--- src/rtl/dac_serializer.sv ---
`timescale 1ns/1ps
// -----------------------------------------------------------------------------
// dac_serializer
//
// Purpose:
//   Serialises 16-bit stereo samples into an I2S stream for a codec DAC. The
//   codec is bit-clock master: AUD_BCLK and AUD_DACLRCK arrive asynchronously
//   and are synchronised into Clk. All serial activity happens on detected
//   BCLK falling edges ("fall events"). A one-frame holding buffer decouples
//   the producer (valid/ready handshake) from the codec frame timing.
//
// Ports:
//   Clk          system clock, rising edge only
//   Reset        synchronous, active-high reset
//   AUD_BCLK     codec bit clock (asynchronous, <= Clk/8)
//   AUD_DACLRCK  codec word clock (0 = left, 1 = right), asynchronous
//   LDATA/RDATA  left/right sample, two's complement
//   data_valid   LDATA/RDATA hold a frame offered for transfer
//   data_ready   holding buffer is empty (registered)
//   AUD_DACDAT   registered serial data to the codec
//   underrun     one-Clk pulse when a frame starts with the buffer empty
//
// Configuration:
//   DAC_UNDERRUN_HOLD_EN  defined   -> on underrun the previous frame repeats
//                         undefined -> on underrun silence (zeros) is sent
// -----------------------------------------------------------------------------
module dac_serializer #(
  parameter int SYNC_STAGES = 2
) (
  input  logic        Clk,
  input  logic        Reset,
  input  logic        AUD_BCLK,
  input  logic        AUD_DACLRCK,
  input  logic [15:0] LDATA,
  input  logic [15:0] RDATA,
  input  logic        data_valid,
  output logic        data_ready,
  output logic        AUD_DACDAT,
  output logic        underrun
);

  typedef enum logic [1:0] {
    WAIT_SYNC,
    LEFT,
    RIGHT
  } state_t;

  localparam logic [4:0] CNT_MAX  = 5'd17;  // saturated: slot padding
  localparam logic [4:0] CNT_DATA = 5'd16;  // last data bit position

  // Synchronisers and edge detection
  logic [SYNC_STAGES-1:0] bclk_sync;
  logic [SYNC_STAGES-1:0] lrck_sync;
  logic                   bclk_d;     // previous synchronised BCLK sample
  logic                   lrck_prev;  // LRCK sampled at the previous fall event
  logic                   bclk_s;
  logic                   lrck_s;
  logic                   fall_evt;
  logic                   left_entry;
  logic                   right_entry;

  // Framing and data path
  state_t      state;
  logic [4:0]  bit_cnt;
  logic [4:0]  cnt_inc;
  logic [3:0]  bit_idx;
  logic [15:0] cur_sample;
  logic        ser_bit;
  logic        buf_full;
  logic        buf_full_nxt;
  logic        transfer;
  logic [15:0] buf_l, buf_r;
  logic [15:0] frame_l, frame_r;

  assign bclk_s   = bclk_sync[SYNC_STAGES-1];
  assign lrck_s   = lrck_sync[SYNC_STAGES-1];
  assign fall_evt = bclk_d & ~bclk_s;
  assign transfer = data_valid & data_ready;

  // Channel entries are LRCK edges seen at a fall event. A left entry can only
  // come from WAIT_SYNC or RIGHT, a right entry only from LEFT; an LRCK edge
  // arriving early (short slot) still forces the entry.
  assign left_entry  = fall_evt & ~lrck_s & lrck_prev & (state != LEFT);
  assign right_entry = fall_evt & lrck_s & ~lrck_prev & (state == LEFT);

  // NOTE: every signal written here gets a default first, so no latch can be
  // inferred whatever path the conditions take.
  always_comb begin
    cnt_inc      = (bit_cnt == CNT_MAX) ? CNT_MAX : bit_cnt + 5'd1;
    cur_sample   = (state == RIGHT) ? frame_r : frame_l;
    // Count n selects sample bit 16-n, so count 1 sends the MSB.
    bit_idx      = 4'(CNT_DATA - cnt_inc);
    ser_bit      = (cnt_inc <= CNT_DATA) ? cur_sample[bit_idx] : 1'b0;
    buf_full_nxt = buf_full;
    if (transfer) begin
      buf_full_nxt = 1'b1;
    end else if (left_entry) begin
      buf_full_nxt = 1'b0;
    end
  end

  // NOTE: sequential state uses non-blocking assignments only, so every flop
  // samples the values from before this edge regardless of statement order.
  always_ff @(posedge Clk) begin
    if (Reset) begin
      // NOTE: the frame and buffer registers are ordinary flops, not a RAM,
      // so they are cleared with everything else; a reset must not replay
      // stale audio.
      bclk_sync  <= '0;
      lrck_sync  <= '0;
      bclk_d     <= 1'b0;
      lrck_prev  <= 1'b0;
      state      <= WAIT_SYNC;
      bit_cnt    <= '0;
      buf_full   <= 1'b0;
      buf_l      <= '0;
      buf_r      <= '0;
      frame_l    <= '0;
      frame_r    <= '0;
      data_ready <= 1'b0;
      AUD_DACDAT <= 1'b0;
      underrun   <= 1'b0;
    end else begin
      bclk_sync  <= {bclk_sync[SYNC_STAGES-2:0], AUD_BCLK};
      lrck_sync  <= {lrck_sync[SYNC_STAGES-2:0], AUD_DACLRCK};
      bclk_d     <= bclk_s;
      underrun   <= 1'b0;

      // Holding buffer: a transfer needs data_ready, i.e. an empty buffer,
      // so it never collides with the unload at a left entry.
      buf_full   <= buf_full_nxt;
      data_ready <= ~buf_full_nxt;
      if (transfer) begin
        buf_l <= LDATA;
        buf_r <= RDATA;
      end

      if (fall_evt) begin
        lrck_prev <= lrck_s;
        if (left_entry) begin
          state      <= LEFT;
          bit_cnt    <= '0;
          AUD_DACDAT <= 1'b0;  // I2S one-bit delay slot
          if (buf_full) begin
            frame_l <= buf_l;
            frame_r <= buf_r;
          end else begin
            underrun <= 1'b1;
`ifdef DAC_UNDERRUN_HOLD_EN
            // Previous frame stays in place and is sent again.
            frame_l <= frame_l;
            frame_r <= frame_r;
`else
            frame_l <= '0;
            frame_r <= '0;
`endif
          end
        end else if (right_entry) begin
          state      <= RIGHT;
          bit_cnt    <= '0;
          AUD_DACDAT <= 1'b0;
        end else if (state != WAIT_SYNC) begin
          bit_cnt    <= cnt_inc;
          AUD_DACDAT <= ser_bit;
        end
      end
    end
  end

endmodule

--- config.mk ---
export PLATFORM = ihp-sg13g2
export DESIGN_NAME = dac_serializer
export DESIGN_NICKNAME = d
export VERILOG_FILES = /design/src/rtl/dac_serializer.sv
export SDC_FILE = /design/constraint.sdc
export NUM_CORES = 1
export LEC_CHECK = 0
export ABC_CLOCK_PERIOD_IN_PS = 1500
export BUFFER_PORTS_ARGS = -buffer_cell sg13g2_buf_2
export CAP_MARGIN = 10
export CORE_MARGIN = 20
export CORE_UTILIZATION = 40
export DETAILED_ROUTE_END_ITERATION = 12
export PLACE_DENSITY = 0.61
export SYNTH_ARGS = -nofsm -noshare
export SYNTH_HDL_FRONTEND = slang
export SYNTH_SLANG_ARGS = --single-unit
--- constraint.sdc ---
create_clock -name Clk -period 1.5 [get_ports Clk]
set_input_delay 0.075 -clock Clk [delete_from_list [all_inputs] [get_ports Clk]]
set_output_delay 0.075 -clock Clk [all_outputs]
set_load 0.01 [all_outputs]
## Word level (Yosys, flattened, before mapping)

Index checks and enable logic that the tools add are counted.

| word-level totals | value |
|---|---|
| bits in registers | 81 |
| input port bits | 37 |
| output and inout port bits | 3 |
| word-level logic and storage cells | 61 |

| operators by class | value |
|---|---|
| $add $sub $neg | 2 |
| $lt $le $gt $ge | 2 |
| equality and inequality tests | 4 |
| muxes and demuxes | 18 |
| bitwise gates (word level) | 14 |
| reduce and logical (&&, ||, !) cells | 7 |

Operators by type and width:

| operator | number |
|---|---|
| 16-bit 2-to-1 mux | 3 |
| 5-bit 2-to-1 mux | 4 |
| 1-bit bitwise AND | 8 |
| 1-bit 2-to-1 mux | 8 |
| 1-bit inverter | 6 |
| 2-bit AND reduction | 3 |
| 5-bit by 1-bit adder with 5-bit output, second input constant | 1 |
| 5-bit == test, second input constant | 1 |
| 5-bit less-or-equal comparator, second input constant | 1 |
| 4-bit by 5-bit < comparator with 1-bit output, second input constant | 1 |
| 1-bit binary-select mux with 4-bit select | 1 |
| 2-bit 2-to-1 mux | 2 |
| 2-bit nonzero test | 2 |
| 1-bit by 4-bit subtractor with 4-bit output, first input constant | 1 |
| 3-bit nonzero test | 1 |
| 3-bit OR reduction | 1 |
| 2-bit by 1-bit == test with 1-bit output, second input constant | 1 |
| 2-bit == test, second input constant | 1 |
| 2-bit by 1-bit inequality test with 1-bit output, second input constant | 1 |

## Depth between registers and ports, before layout

Gate-level depths: netlist of the first run.

| depth | value |
|---|---|
| word-level depth | 9 |
| gate-level depth with buffers | 8 |
| depth with buffers taken out | 6 |

## Worst setup path after synthesis of the first run

Ideal clock, no wire load.

| timing | value |
|---|---|
| path kind | register to register |
| from | reg bit_cnt[2] |
| to | reg AUD_DACDAT |
| arrival | 1.062 ns |
| data required time | 1.375 ns |
| path slack | 0.313 ns |
| cell stages (with the launch flop) | 8 |
| path buffers | 1 |
| clock period less this slack | 1.187 ns |
| cell sequence | dfrbpq_1 or2_2 o21ai_1 buf_8 mux2_2 nor4_1 or4_1 nand3_1 |

| between the ends | value |
|---|---|
| word-level cells in the longest chain between the ends | 9 |
| elaborated cells on any way between the ends | 11 |

Ends and longest elaborated chain:

| element | RTL line | RTL |
|---|---|---|
| from (decl) | 64 | `logic [4:0] bit_cnt;` |
| from (signal assigned) | 163 | `bit_cnt <= cnt_inc;` |
| 5-bit by 1-bit adder with 5-bit output / 5-bit == test (equally long branches) | 89 | `cnt_inc = (bit_cnt == CNT_MAX) ? CNT_MAX : bit_cnt + 5'd1;` |
| 5-bit 2-to-1 mux (*) | 89 |  |
| 1-bit by 4-bit subtractor with 4-bit output | 92 | `bit_idx = 4'(CNT_DATA - cnt_inc);` |
| 1-bit binary-select mux with 4-bit select | 93 | `ser_bit = (cnt_inc <= CNT_DATA) ? cur_sample[bit_idx] : 1'b0;` |
| 1-bit 2-to-1 mux (implied by the code) | 93 |  |
| 1-bit 2-to-1 mux (*) | 93 |  |
| 1-bit 2-to-1 mux (*) | 162 | `end else if (state != WAIT_SYNC) begin` |
| 1-bit 2-to-1 mux (*) | 158 | `end else if (right_entry) begin` |
| 1-bit 2-to-1 mux (*) | 140 | `if (left_entry) begin` |
| to (signal assigned) | 164 | `AUD_DACDAT <= ser_bit;` |
| to (decl) | 38 | `output logic AUD_DACDAT,` |

Every way passes the cells marked *; elsewhere a longest branch is shown, timed or not. The select of a mux whose other input is x is not followed.
A chain may end at the register's enable or synchronous reset.

## Worst setup path after layout of the first run

| timing | value |
|---|---|
| from | reg bit_cnt[1] |
| to | reg AUD_DACDAT |

The elaborated chain is that of the path after synthesis.

==> metrics.sh, run 1 <==
AREA.GROWTH.SYNTH_TO_FINAL_PCT=30.3
INTPOWER_W=0.00392
POWER_DENSITY_mW_PER_MM2=536
CLK_PATH_BUF_DEPTH=2
WL_PER_CELL_UM=20.4
LAYOUT-DRIVE-GT1-SHARE=0.115
CHIPHEIGHT_UM=169
SETUP_VIOLS_FINAL=0
WORST_IR_DROP_VDD_mV=4.14
DRT_FIRST_ITER_VIOLATIONS=103
SYNTH_COMMON_CELLS='dfrbpq_1 (81), nand2_1 (72), a21oi_1 (37)'
GLOBALPLACE.CONGESTION=0.492
CELL_TYPES_OCCUPYING_THE_MOST_AREA_AFTER_SYNTHESIS='dfrbpq_1 (60%), nand2_1 (7.9%), a22oi_1 (5.6%), a21oi_1 (5.1%), inv_1 (3.0%)'
MINIMUM_CLOCK_PERIOD_NS=1.38
YOSYS.CELL_COUNT.TOP_TYPE='dfrbpq_1'
HTREE_NUM_LEVELS=4
METAL4_WIRELENGTH_UM=165
GRT_REMAINING_OVERFLOW=0
CRITICAL_PATH.MAX_FANOUT=8
POWER.STATIC_LEAKAGE_nW=503
SETUP.WORST_PATH.END_CLASS='flip-flop'
SYN-INSTANCE-COUNT=361
CTS_SINKS=81
PART_OF_THE_TOTAL_POWER_DISSIPATED_IN_SEQUENTIAL_ELEMENTS=0.649
INITIAL_CORE_UTILIZATION=0.414
ANTENNA_FOUND_INITIAL=0
FAILING_CHECKS='max-fanout violations'
FILLCELLCOUNT=890
FP.COREAREA_MM2=0.0160
SYNTH.AVG_CELL_AREA_UM2=18.3
CRITICAL_PATH.MAX_STAGE_DELAY_NS=0.29
REQUIRED_NS=1.71
GRT_MAX_DEGREE=17
DRV_FANOUT=1
CTS_MADE_BUFFERS=17
DRT-PASS1-ITER-COUNT=4
WORST-SETUP-PATH-TYPE='flip-flop to flip-flop'
YS.FLOP_TYPE='dfrbpq_1'
FINALCRITPERIODSHARE=0.917
WORSTPATHCELLLIST='or2_2, o21ai_1, buf_1, mux4_1, nor3_1, or4_1, nand3_1'
SYN-CELL-AREA_MM2=0.00662
GRT_SETUP_UNREPAIRED='false'
FIN_UTIL=0.539
SYNTH-WARNING-COUNT=1
CLOCK-ROOT-BUFFER='buf_4'
YOSYSTOPAREACELLSHARE=0.599
ROUTE.METAL3.WL_UM=4540
WORST_SKEW_PAIR.LATE_LATENCY_NS=0.34
CRITPATHSLOWESTCELL='mux4_1'
CP.ARRIVAL_NS=1.59
GR-USAGE-ALL-LAYERS=0.0580
TRITONCTS_CLOCK_TREE='done'
FLOORPLAN.ROWS=33
NETSWITCHINGFRACTION=0.152
VIA_COUNT=2829
N_ANTENNA_CELL=0
BOUNDARYPINS=40
MAX_SLEW.WORST_PIN.SLEW_NS=0.285
DRC=0
TOTAL_NUMBER_OF_TAP_CELLS=0
GRT_PASS1_VIAS=3022
CLOCK-SKEW-FINAL_NS=0.00574
DRV_SLEW=0
SYNTH_SEQ_CELLS=81
WORSTHOLDPATHTYPE='primary input to flip-flop'
POWER.SWITCHING_W=0.000701
DESIGN.DIE.AREA_MM2=0.0284
MAX_FREQ_MHz=727
WORST_R2R_SRC='bit_cnt[1]$_SDFFE_PP0P_'
HOLD_VIOLATIONS=0
STATUS='finished, violations left'
NUMBER_OF_PORT_BUFFERS=39
DETAIL_ROUTE.WIRELENGTH.METAL2_UM=6760
ROUTE.DETAILED.VIAS_PER_INST=5.02
MAX_CAP_VIOLATION_COUNT=0
SLEW-LIMIT-HEADROOM=0.886
WORSTHOLDSTART='Reset'
COMBINATIONALPOWERSHARE=0.045
FINAL_NETS=587
CLKTRANSATPATHREGS_NS=0.03
DPL.HPWL_UM=8770
ROUTE.ANTENNA.REMAINING_NETS=0
CRIT_PATH_START_KIND='flip-flop'
SETUP-TNS-FINAL_NS=0
CLOCK_SHARE_OF_POWER=0.306
YOSYSSEQAREASHARE=0.599
TIMING.CRITICAL_PATH.FROM='bit_cnt[1]$_SDFFE_PP0P_'
SYNTH_LARGEST_AREA_CELL='dfrbpq_1'
GRT_FIRST_PASS_WIRELENGTH_UM=18700
DIE-WIDTH_UM=169
SYNTH_CELL_TYPES=30
ROUTED_WIRELENGTH_UM=11500
kinds of logic after synthesis:
family | share of synthesized area
compound gates | 0.121
flops | 0.599
xor+xnor | 0.00439
buf+inv | 0.0674
simple gates | 0.153
mux | 0.0537
other cells | 0.00110
cell type report:
type / count / area [µm²] / share of cell area
Clock buffer: 17 / 392 / 0.0454
Clock inverter: 15 / 81.6 / 0.00947
Inverter: 37 / 203 / 0.0236
Multi-Input combinational cell: 221 / 2200 / 0.255
Sequential cell: 81 / 3970 / 0.460
Tie cell: 81 / 588 / 0.0682
Timing Repair Buffer: 111 / 1190 / 0.138
registers in the layout, indices dropped and copies added (netlist names):
signal	flops
lrck_sync	2
bclk_d	1
state	2
underrun	1
frame_r	16
lrck_prev	1
data_ready	1
buf_l	16
buf_r	16
frame_l	16
AUD_DACDAT	1
bclk_sync	2
buf_full	1
bit_cnt	5
layer usage:
| metal | vias to the layer above | global-route usage | part of all wire |
|---|---|---|---|
| Metal5 | - | 0 | 0 |
| Metal4 | 0 | 0 | 0.014 |
| Metal3 | 34 | 0.0853 | 0.40 |
| Metal2 | 1197 | 0.155 | 0.59 |
| Metal1 | 1598 | - | - |
power groups by stage:
stage	Sequential (W)	Clock, W	Combinational (W)
floorplan	0.00302	0	0.0000892
global placement	0.00303	0	0.000149
detailed placement	0.00303	0	0.000152
CTS	0.00300	0.00145	0.000206
global route	0.00300	0.00154	0.000233
finish	0.00300	0.00142	0.000208
worst paths after layout:
check | end | slack [ns] | depth (start not counted)
worst max-delay path | AUD_DACDAT$_SDFFE_PP0P_ | 0.12 | 7
worst min-delay path | lrck_sync[0]$_SDFF_PP0_ | 0.07 | 3
worst max register to register | AUD_DACDAT$_SDFFE_PP0P_ | 0.12 | 7
worst min register to register | bclk_sync[1]$_SDFF_PP0_ | 0.26 | 1
worst max-delay path, delay by kind of cell (launching register included):
kind                   cells  cell delay [ns]
AOI/OAI and AO/OA          1             0.10
buffers and inverters      1             0.22
DFF                        1             0.20
muxes                      1             0.29
and+or+nand+nor            4             0.43
layout by cell type, fill, tap and decap left out:
cell type / count
a21o_1: 2
a21oi_1: 37
a22oi_1: 34
and2_1: 1
buf_1: 34
buf_2: 43
buf_4: 1
buf_8: 16
dfrbpq_1: 81
dlygate4sd3_1: 34
inv_1: 51
inv_2: 1
mux2_1: 8
mux2_2: 1
mux4_1: 5
nand2_1: 72
nand2b_1: 7
nand3_1: 4
nand3b_1: 1
nor2_1: 9
nor2b_1: 15
nor3_1: 8
nor3_2: 1
nor4_1: 1
o21ai_1: 8
or2_1: 1
or2_2: 1
or4_1: 2
or4_2: 1
tiehi: 81
xnor2_1: 2
stage by stage:
stage / hold slack [ns] / instances / total power (W) / worst slack (ns) / instance area, µm²
after CTS: 0.0568 / 562 / 0.00465 / 0.131 / 8620
after global placement: 0.231 / 496 / 0.00318 / 0.206 / 7590
final: 0.0702 / 563 / 0.00462 / 0.124 / 8620
after global routing: 0.0626 / 563 / 0.00477 / 0.0112 / 8620
after floorplan: 0.165 / 441 / 0.00311 / 0.313 / 7200
after detailed placement: 0.230 / 496 / 0.00318 / 0.140 / 7590
what timing repair did:
action                     in CTS  in global routing
hold endpoints to repair       34                  0
setup buffers                   0                  1
hold buffers                   34                  0
gates resized for setup         0                  0
setup endpoints to repair       0                  1
Note: power is estimated with default switching activity, not from simulation.
==> inputs of run 2 (changes only) <==
--- a/config.mk
+++ b/config.mk
@@ -6,12 +6,12 @@
 export NUM_CORES = 1
 export LEC_CHECK = 0
 export ABC_CLOCK_PERIOD_IN_PS = 1500
-export BUFFER_PORTS_ARGS = -buffer_cell sg13g2_buf_2
 export CAP_MARGIN = 10
 export CORE_MARGIN = 20
-export CORE_UTILIZATION = 40
+export CORE_UTILIZATION = 50
 export DETAILED_ROUTE_END_ITERATION = 12
-export PLACE_DENSITY = 0.61
+export DONT_BUFFER_PORTS = 1
+export PLACE_DENSITY = 0.7
 export SYNTH_ARGS = -nofsm -noshare
 export SYNTH_HDL_FRONTEND = slang
 export SYNTH_SLANG_ARGS = --single-unit
==> run 2 against run 1 <==
Effect of this change:
- the flow still finishes with violations (max-fanout violations)
- fmax grew 2.4%
- setup slack gained 0.032 ns
- clock skew shrank 0.0022 ns
- critical path type unchanged
- largest cell class unchanged
- largest power group unchanged
==> metrics.sh, run 2 (same netlist as run 1, synthesis figures left out) <==
FINAL_NETS=550  # was 587
FAILING_CHECKS='max-fanout violations'  # unchanged
WORST_SKEW_PAIR.LATE_LATENCY_NS=0.33  # was 0.34 ns
CHIPHEIGHT_UM=155  # was 169 µm
SETUP_VIOLS_FINAL=0  # unchanged
WORST_REG2REG_ENDPOINT='AUD_DACDAT$_SDFFE_PP0P_'  # unchanged
SETUP-TNS-FINAL_NS=0  # unchanged
POWER_DENSITY_mW_PER_MM2=553  # was 536 mW/mm²
DESIGN.DIE.AREA_MM2=0.0240  # was 0.0284 mm²
GR-USAGE-ALL-LAYERS=0.0676  # was 0.0580
STDCELL_AREA_MM2=0.00832  # was 0.00862 mm²
DRV_FANOUT=1  # unchanged
DETAIL_ROUTE.WIRELENGTH.METAL2_UM=6820  # was 6760 µm
ROUTED_WIRELENGTH_UM=11500  # about the same
CTS_SINKS=81  # unchanged
SLEW-LIMIT-HEADROOM=0.875  # was 0.886
CP.ARRIVAL_NS=1.56  # was 1.59 ns
N_ANTENNA_CELL=0  # unchanged
FILLCELLCOUNT=593  # was 890
TIMING.HOLD.WORST_PATH_DEPTH=3  # unchanged
WORST-SETUP-PATH-TYPE='flip-flop to flip-flop'  # unchanged
REQUIRED_NS=1.72  # was 1.71 ns
DRT-PASS1-ITER-COUNT=4  # unchanged
POST-CTS-SETUP-BUFFERS=0  # unchanged
HOLD_VIOLATIONS=0  # unchanged
MINIMUM_CLOCK_PERIOD_NS=1.34  # was 1.38 ns
CLKTRANSATPATHREGS_NS=0.04  # was 0.03 ns
WORST_IR_DROP_VDD_mV=5.70  # was 4.14 mV
FF2FF_SETUP_SLACK_NS=0.16  # was 0.12 ns
POWER_AFTER_LAYOUT_W=0.00460  # was 0.00462 W
CLK_PATH_BUF_DEPTH=2  # unchanged
WORSTHOLDPATHTYPE='primary input to flip-flop'  # unchanged
AREA.GROWTH.SYNTH_TO_FINAL_PCT=25.6  # was 30.3%
GRT_REMAINING_OVERFLOW=0  # unchanged
BOUNDARYPINS=40  # unchanged
DRT_FIRST_ITER_VIOLATIONS=118  # was 103
REG2REGPATHDEPTH=7  # unchanged
WORSTHOLDSTART='data_valid'  # was Reset
GRT_SETUP_UNREPAIRED='false'  # unchanged
ROUTE.ANTENNA.REMAINING_NETS=0  # unchanged
FP.COREAREA_MM2=0.0126  # was 0.0160 mm²
HTREE_NUM_LEVELS=4  # unchanged
TOTAL_NUMBER_OF_TAP_CELLS=0  # unchanged
MAX_FREQ_MHz=744  # was 727 MHz
FLOORPLAN.ROWS=29  # was 33
ROUTE.DETAILED.VIAS_PER_INST=5.33  # was 5.02
HOLD_END='buf_r[15]$_SDFFE_PP0P_'  # was lrck_sync[0]$_SDFF_PP0_
POWER.STATIC_LEAKAGE_nW=314  # was 503 nW
CRITPATHSLOWESTCELL='mux2_2'  # was mux4_1
NUMBER_OF_PORT_BUFFERS=0  # was 39
FINALCRITPERIODSHARE=0.896  # was 0.917
ROUTE.METAL3.WL_UM=4550  # was 4540 µm
MULTI_INPUT_COMB_AREA_MM2=0.00220  # unchanged
FIN_UTIL=0.661  # was 0.539
CRITICAL_PATH.MAX_FANOUT=7  # was 8
CTS_MADE_BUFFERS=17  # unchanged
TRITONCTS_CLOCK_TREE='done'  # unchanged
CRIT_PATH_START_KIND='flip-flop'  # unchanged
DIE-WIDTH_UM=155  # was 169 µm
FINAL_CELL_MIX='dfrbpq_1 (81), tiehi (81), nand2_1 (72)'  # unchanged
LAYOUT.AREA.SEQ_MM2=0.00397  # unchanged
CRITICAL_PATH.MAX_STAGE_DELAY_NS=0.21  # was 0.29 ns
GRT_PASS1_VIAS=2845  # was 3022
SETUP.WORST_PATH.END_CLASS='flip-flop'  # unchanged
CLOCK-ROOT-BUFFER='buf_4'  # unchanged
INITIAL_CORE_UTILIZATION=0.526  # was 0.414
ANTENNA_FOUND_INITIAL=0  # unchanged
DPL_CELL_AREA_MM2=0.00719  # was 0.00759 mm²
CLOCK-SKEW-FINAL_NS=0.00356  # was 0.00574 ns
STATUS='finished, violations left'  # unchanged
MAX_SLEW.WORST_PIN.SLEW_NS=0.314  # was 0.285 ns
GRT_FIRST_PASS_WIRELENGTH_UM=18100  # was 18700 µm
WORST_R2R_SRC='bit_cnt[1]$_SDFFE_PP0P_'  # unchanged
MAX_CAP_VIOLATION_COUNT=0  # unchanged
WL_PER_CELL_UM=21.8  # was 20.4 µm
GRT_MAX_DEGREE=47  # was 17
DRV_SLEW=0  # unchanged
WORSTPATHCELLLIST='or2_2, o21ai_1, buf_2, mux2_2, nor4_1, or4_1, nand3_1'  # was or2_2, o21ai_1, buf_1, mux4_1, nor3_1, or4_1, nand3_1
DRC=0  # unchanged
METAL4_WIRELENGTH_UM=114  # was 165 µm
VIA_COUNT=2803  # was 2829
LAYOUT-DRIVE-GT1-SHARE=0.0532  # was 0.115
GLOBALPLACE.CONGESTION=0.499  # was 0.492
DPL.HPWL_UM=8000  # was 8770 µm
run 2: changes by cell type in the layout (fill, tap and decap cells not counted):
cell           delta
buf_4             +2
dlygate4sd3_1     +2
buf_2            -39
buf_1             -2
run 2: layout make-up:
type                       count  area share
inverter                      37      0.0244
clock inverter                15     0.00982
multi-input combinational    221       0.264
clock buffer                  17      0.0471
tie                           81      0.0707
sequential                    81       0.477
timing repair buffer          74       0.106
run 2: critical path, delay by kind of cell, from the launching register on:
family | cells | cell delay, ns
AOI/OAI and AO/OA | 1 | 0.15
and+or+nand+nor | 4 | 0.46
buffers and inverters | 1 | 0.19
muxes | 1 | 0.21
DFF | 1 | 0.20
run 2: power by group:
part	total [W]	internal, W	switching (W)
sequential	0.00300	0.00298	0.0000184
clock	0.00142	0.000834	0.000585
combinational	0.000183	0.0000852	0.0000983
run 2: timing repair:
item / 4_1_cts / 5_1_grt
resized for setup: 0 / 0
hold endpoints to repair: 48 / 0
hold buffers: 36 / 0
run 2: worst max path at each step:
| stage | slack [ns] | depth (start not counted) | startpoint | endpoint |
|---|---|---|---|---|
| global route | 0.04 | 8 | state[1]$_SDFFE_PP0P_ | frame_l[11]$_SDFFE_PP0P_ |
| finish | 0.16 | 7 | bit_cnt[1]$_SDFFE_PP0P_ | AUD_DACDAT$_SDFFE_PP0P_ |
| CTS | 0.17 | 7 | bit_cnt[1]$_SDFFE_PP0P_ | AUD_DACDAT$_SDFFE_PP0P_ |
| floorplan | 0.31 | 7 | bit_cnt[2]$_SDFFE_PP0P_ | AUD_DACDAT$_SDFFE_PP0P_ |
| detailed placement | 0.17 | 7 | bit_cnt[1]$_SDFFE_PP0P_ | AUD_DACDAT$_SDFFE_PP0P_ |
| global placement | 0.23 | 7 | lrck_prev$_SDFFE_PP0P_ | frame_r[14]$_SDFFE_PP0P_ |
run 2: layer usage:
layer | part of all wire | track usage | vias to the layer above
Metal4 | 0.0099 | 0 | 2
Metal3 | 0.40 | 0.0947 | 34
Metal1 | - | - | 1518
Metal2 | 0.59 | 0.187 | 1249
Metal5 | 0.0014 | 0 | -
run 2: stage by stage:
step,hold slack (ns),std cells,setup slack [ns]
2_1_floorplan,0.165,441,0.313
3_3_place_gp,0.147,449,0.226
3_5_place_dp,0.145,449,0.174
4_1_cts,0.0540,517,0.170
5_1_grt,0.0758,526,0.0361
6_report,0.0681,526,0.156
==> inputs of run 3 (changes only) <==
--- a/config.mk
+++ b/config.mk
@@ -7,11 +7,11 @@
 export LEC_CHECK = 0
 export ABC_CLOCK_PERIOD_IN_PS = 1500
 export CAP_MARGIN = 10
-export CORE_MARGIN = 20
-export CORE_UTILIZATION = 50
+export CORE_MARGIN = 25
+export CORE_UTILIZATION = 35
 export DETAILED_ROUTE_END_ITERATION = 12
 export DONT_BUFFER_PORTS = 1
-export PLACE_DENSITY = 0.7
+export PLACE_DENSITY_LB_ADDON = 0.3
 export SYNTH_ARGS = -nofsm -noshare
 export SYNTH_HDL_FRONTEND = slang
 export SYNTH_SLANG_ARGS = --single-unit
==> run 3 against run 2 <==
Effect of this change:
- the run still ends with max-fanout violations unresolved
- cell count decreased by 0.19%
- highest routed layer is now Metal4
- fmax grew 1.7%
- register-to-register slack better by 0.02 ns
- clock skew grew 0.00069 ns
- critical path depth is the same
- sequential share of layout area about the same
- die area grew 46%
==> metrics.sh, run 3 (same netlist as run 1, synthesis figures left out) <==
TIMING.CRITICAL_PATH.DEPTH=7  # unchanged
INTPOWER_W=0.00390  # about the same
DRC=0  # unchanged
LAYOUT-DRIVE-GT1-SHARE=0.0571  # was 0.0532
CP.ARRIVAL_NS=1.53  # was 1.56 ns
WORST_SKEW_PAIR.LATE_LATENCY_NS=0.33  # about the same
WORST-SETUP-PATH-TYPE='flip-flop to flip-flop'  # unchanged
MAX_CAP_VIOLATION_COUNT=0  # unchanged
HOLD_VIOLATIONS=0  # unchanged
WORSTPATHCELLLIST='or2_2, o21ai_1, buf_2, mux4_1, nor3_1, or4_1, nand3_1'  # was or2_2, o21ai_1, buf_2, mux2_2, nor4_1, or4_1, nand3_1
DRT_FIRST_ITER_VIOLATIONS=117  # was 118
GRT_PASS1_VIAS=2909  # was 2845
CRIT_FAMILY='simple AND/OR/NAND/NOR gates'  # unchanged
NUMBER_OF_PORT_BUFFERS=0  # unchanged
FP.COREAREA_MM2=0.0181  # was 0.0126 mm²
CRITPATHSLOWESTCELL='mux4_1'  # was mux2_2
CLKTRANSATPATHREGS_NS=0.03  # was 0.04 ns
WL_PER_CELL_UM=22.5  # was 21.8 µm
CRITICAL_PATH.MAX_STAGE_DELAY_NS=0.26  # was 0.21 ns
ROUTE.ANTENNA.REMAINING_NETS=0  # unchanged
MAX_SLEW.WORST_PIN.SLEW_NS=0.301  # was 0.314 ns
GLOBALPLACE.CONGESTION=0.474  # was 0.499
POWER.STATIC_LEAKAGE_nW=652  # was 314 nW
ROUTE.DETAILED.VIAS_PER_INST=5.23  # was 5.33
DRV_FANOUT=1  # unchanged
SETUP-TNS-FINAL_NS=0  # unchanged
REG2REGPATHDEPTH=7  # unchanged
N_ANTENNA_CELL=0  # unchanged
VIA_COUNT=2747  # was 2803
WORSTHOLDPATHTYPE='primary input to flip-flop'  # unchanged
GR-USAGE-ALL-LAYERS=0.0458  # was 0.0676
PART_OF_THE_TOTAL_POWER_DISSIPATED_IN_SEQUENTIAL_ELEMENTS=0.653  # was 0.652
CRIT_PATH_START_KIND='flip-flop'  # unchanged
WORST_R2R_SRC='bit_cnt[2]$_SDFFE_PP0P_'  # was bit_cnt[1]$_SDFFE_PP0P_
FINAL_CELL_MIX='dfrbpq_1 (81), tiehi (81), nand2_1 (72)'  # unchanged
FINAL_NETS=549  # was 550
FILLCELLCOUNT=1069  # was 593
CTS-RESIZED-GATES=0  # unchanged
SETUP.WORST_PATH.END_CLASS='flip-flop'  # unchanged
CTS_MADE_BUFFERS=17  # unchanged
ROUTED_WIRELENGTH_UM=11800  # was 11500 µm
ANTENNA_FOUND_INITIAL=0  # unchanged
AREA.GROWTH.SYNTH_TO_FINAL_PCT=25.7  # was 25.6%
MINIMUM_CLOCK_PERIOD_NS=1.32  # was 1.34 ns
CP-ENDPOINT='AUD_DACDAT$_SDFFE_PP0P_'  # unchanged
GRT_SETUP_UNREPAIRED='false'  # unchanged
CRITICAL_PATH.MAX_FANOUT=8  # was 7
SETUP_VIOLS_FINAL=0  # unchanged
CRIT_BUF_INV=1  # unchanged
FIN_UTIL=0.460  # was 0.661
HTREE_NUM_LEVELS=4  # unchanged
WORST_REG2REG_ENDPOINT='AUD_DACDAT$_SDFFE_PP0P_'  # unchanged
CLOCK-SKEW-FINAL_NS=0.00425  # was 0.00356 ns
DRT-PASS1-ITER-COUNT=4  # unchanged
DESIGN.DIE.AREA_MM2=0.0352  # was 0.0240 mm²
POWER_DENSITY_mW_PER_MM2=552  # was 553 mW/mm²
FLOORPLAN.ROWS=35  # was 29
BOUNDARYPINS=40  # unchanged
WORST_IR_DROP_VDD_mV=6.82  # was 5.70 mV
CLOCK_SHARE_OF_POWER=0.306  # was 0.309
MAX_FREQ_MHz=757  # was 744 MHz
GRT_MAX_DEGREE=47  # unchanged
CTS_SINKS=81  # unchanged
NETSWITCHINGFRACTION=0.150  # was 0.153
CLOCK-ROOT-BUFFER='buf_4'  # unchanged
SLEW-LIMIT-HEADROOM=0.880  # was 0.875
TRITONCTS_CLOCK_TREE='done'  # unchanged
DPL.HPWL_UM=8380  # was 8000 µm
DRV_SLEW=0  # unchanged
GRT_FIRST_PASS_WIRELENGTH_UM=18500  # was 18100 µm
POWER.SWITCHING_W=0.000689  # was 0.000702 W
CHIPHEIGHT_UM=188  # was 155 µm
FINALCRITPERIODSHARE=0.881  # was 0.896
DIE-WIDTH_UM=188  # was 155 µm
COMBINATIONALPOWERSHARE=0.040  # about the same
TIMING.CRITICAL_PATH.FROM='bit_cnt[2]$_SDFFE_PP0P_'  # was bit_cnt[1]$_SDFFE_PP0P_
REQUIRED_NS=1.71  # was 1.72 ns
GRT_REMAINING_OVERFLOW=0  # unchanged
FF2FF_SETUP_SLACK_NS=0.18  # was 0.16 ns
FAILING_CHECKS='max-fanout violations'  # unchanged
STATUS='finished, violations left'  # unchanged
INITIAL_CORE_UTILIZATION=0.366  # was 0.526
CLK_PATH_BUF_DEPTH=2  # unchanged
TOTAL_NUMBER_OF_TAP_CELLS=0  # unchanged
==> run 3: cell count changes in the layout (fill, tap and decap cells not counted) <==
cell / change
buf_1: -3
buf_2: +2
buf_4: -1
buf_8: +1
==> run 3: how the worst min path moves through the flow <==
stage,start,end,slack [ns],cells past startpoint
after floorplan,AUD_BCLK,bclk_sync[0]$_SDFF_PP0_,0.17,1
after global placement,Reset,state[1]$_SDFFE_PP0P_,0.16,1
after detailed placement,Reset,state[1]$_SDFFE_PP0P_,0.16,1
after CTS,Reset,frame_l[14]$_SDFFE_PP0P_,0.03,4
after global routing,Reset,frame_l[14]$_SDFFE_PP0P_,0.03,4
final,Reset,frame_l[14]$_SDFFE_PP0P_,0.05,4
==> run 3: power by group through the flow <==
stage	Sequential (W)	Clock [W]	Combinational, W
2_1_floorplan	0.00302	0	0.0000892
6_report	0.00300	0.00141	0.000185
3_3_place_gp	0.00303	0	0.000104
4_1_cts	0.00300	0.00145	0.000179
3_5_place_dp	0.00303	0	0.000106
5_1_grt	0.00300	0.00155	0.000209
==> run 3: metrics by stage <==
stage	power [W]	instances	instance area [µm²]	hold WS [ns]	worst slack, ns
after detailed placement	0.00314	449	7200	0.160	0.196
after global routing	0.00476	525	8320	0.0340	0.0595
after floorplan	0.00311	441	7200	0.165	0.313
after CTS	0.00463	517	8260	0.0277	0.154
final	0.00459	525	8320	0.0541	0.179
after global placement	0.00313	449	7200	0.162	0.213
==> run 3: tightest hold or removal path, cell delays in order <==
cell and delay [ns]:
nor2b_1 0.03, buf_1 0.11, a22oi_1 0.10, inv_1 0.03
==> run 3: routing by layer <==
layer	global-route usage	up-vias	wire, µm
Metal1	-	1520	-
Metal2	0.122	1193	6920
Metal3	0.0672	34	4730
Metal4	0	0	157
Metal5	0	-	0
==> run 3: what timing repair did <==
item,in CTS,in global routing
hold buffers,36,0
hold endpoints to repair,48,0
setup buffers,0,0
==> run 3: cell type report <==
class	instances	area, µm²	share of cell area
repair buffers	73	891	0.107
tie cells	81	588	0.0706
multi-input cells	221	2200	0.264
inverters	37	203	0.0244
clock inverters	15	81.6	0.00981
flip-flops and latches	81	3970	0.477
clock buffers	17	392	0.0471
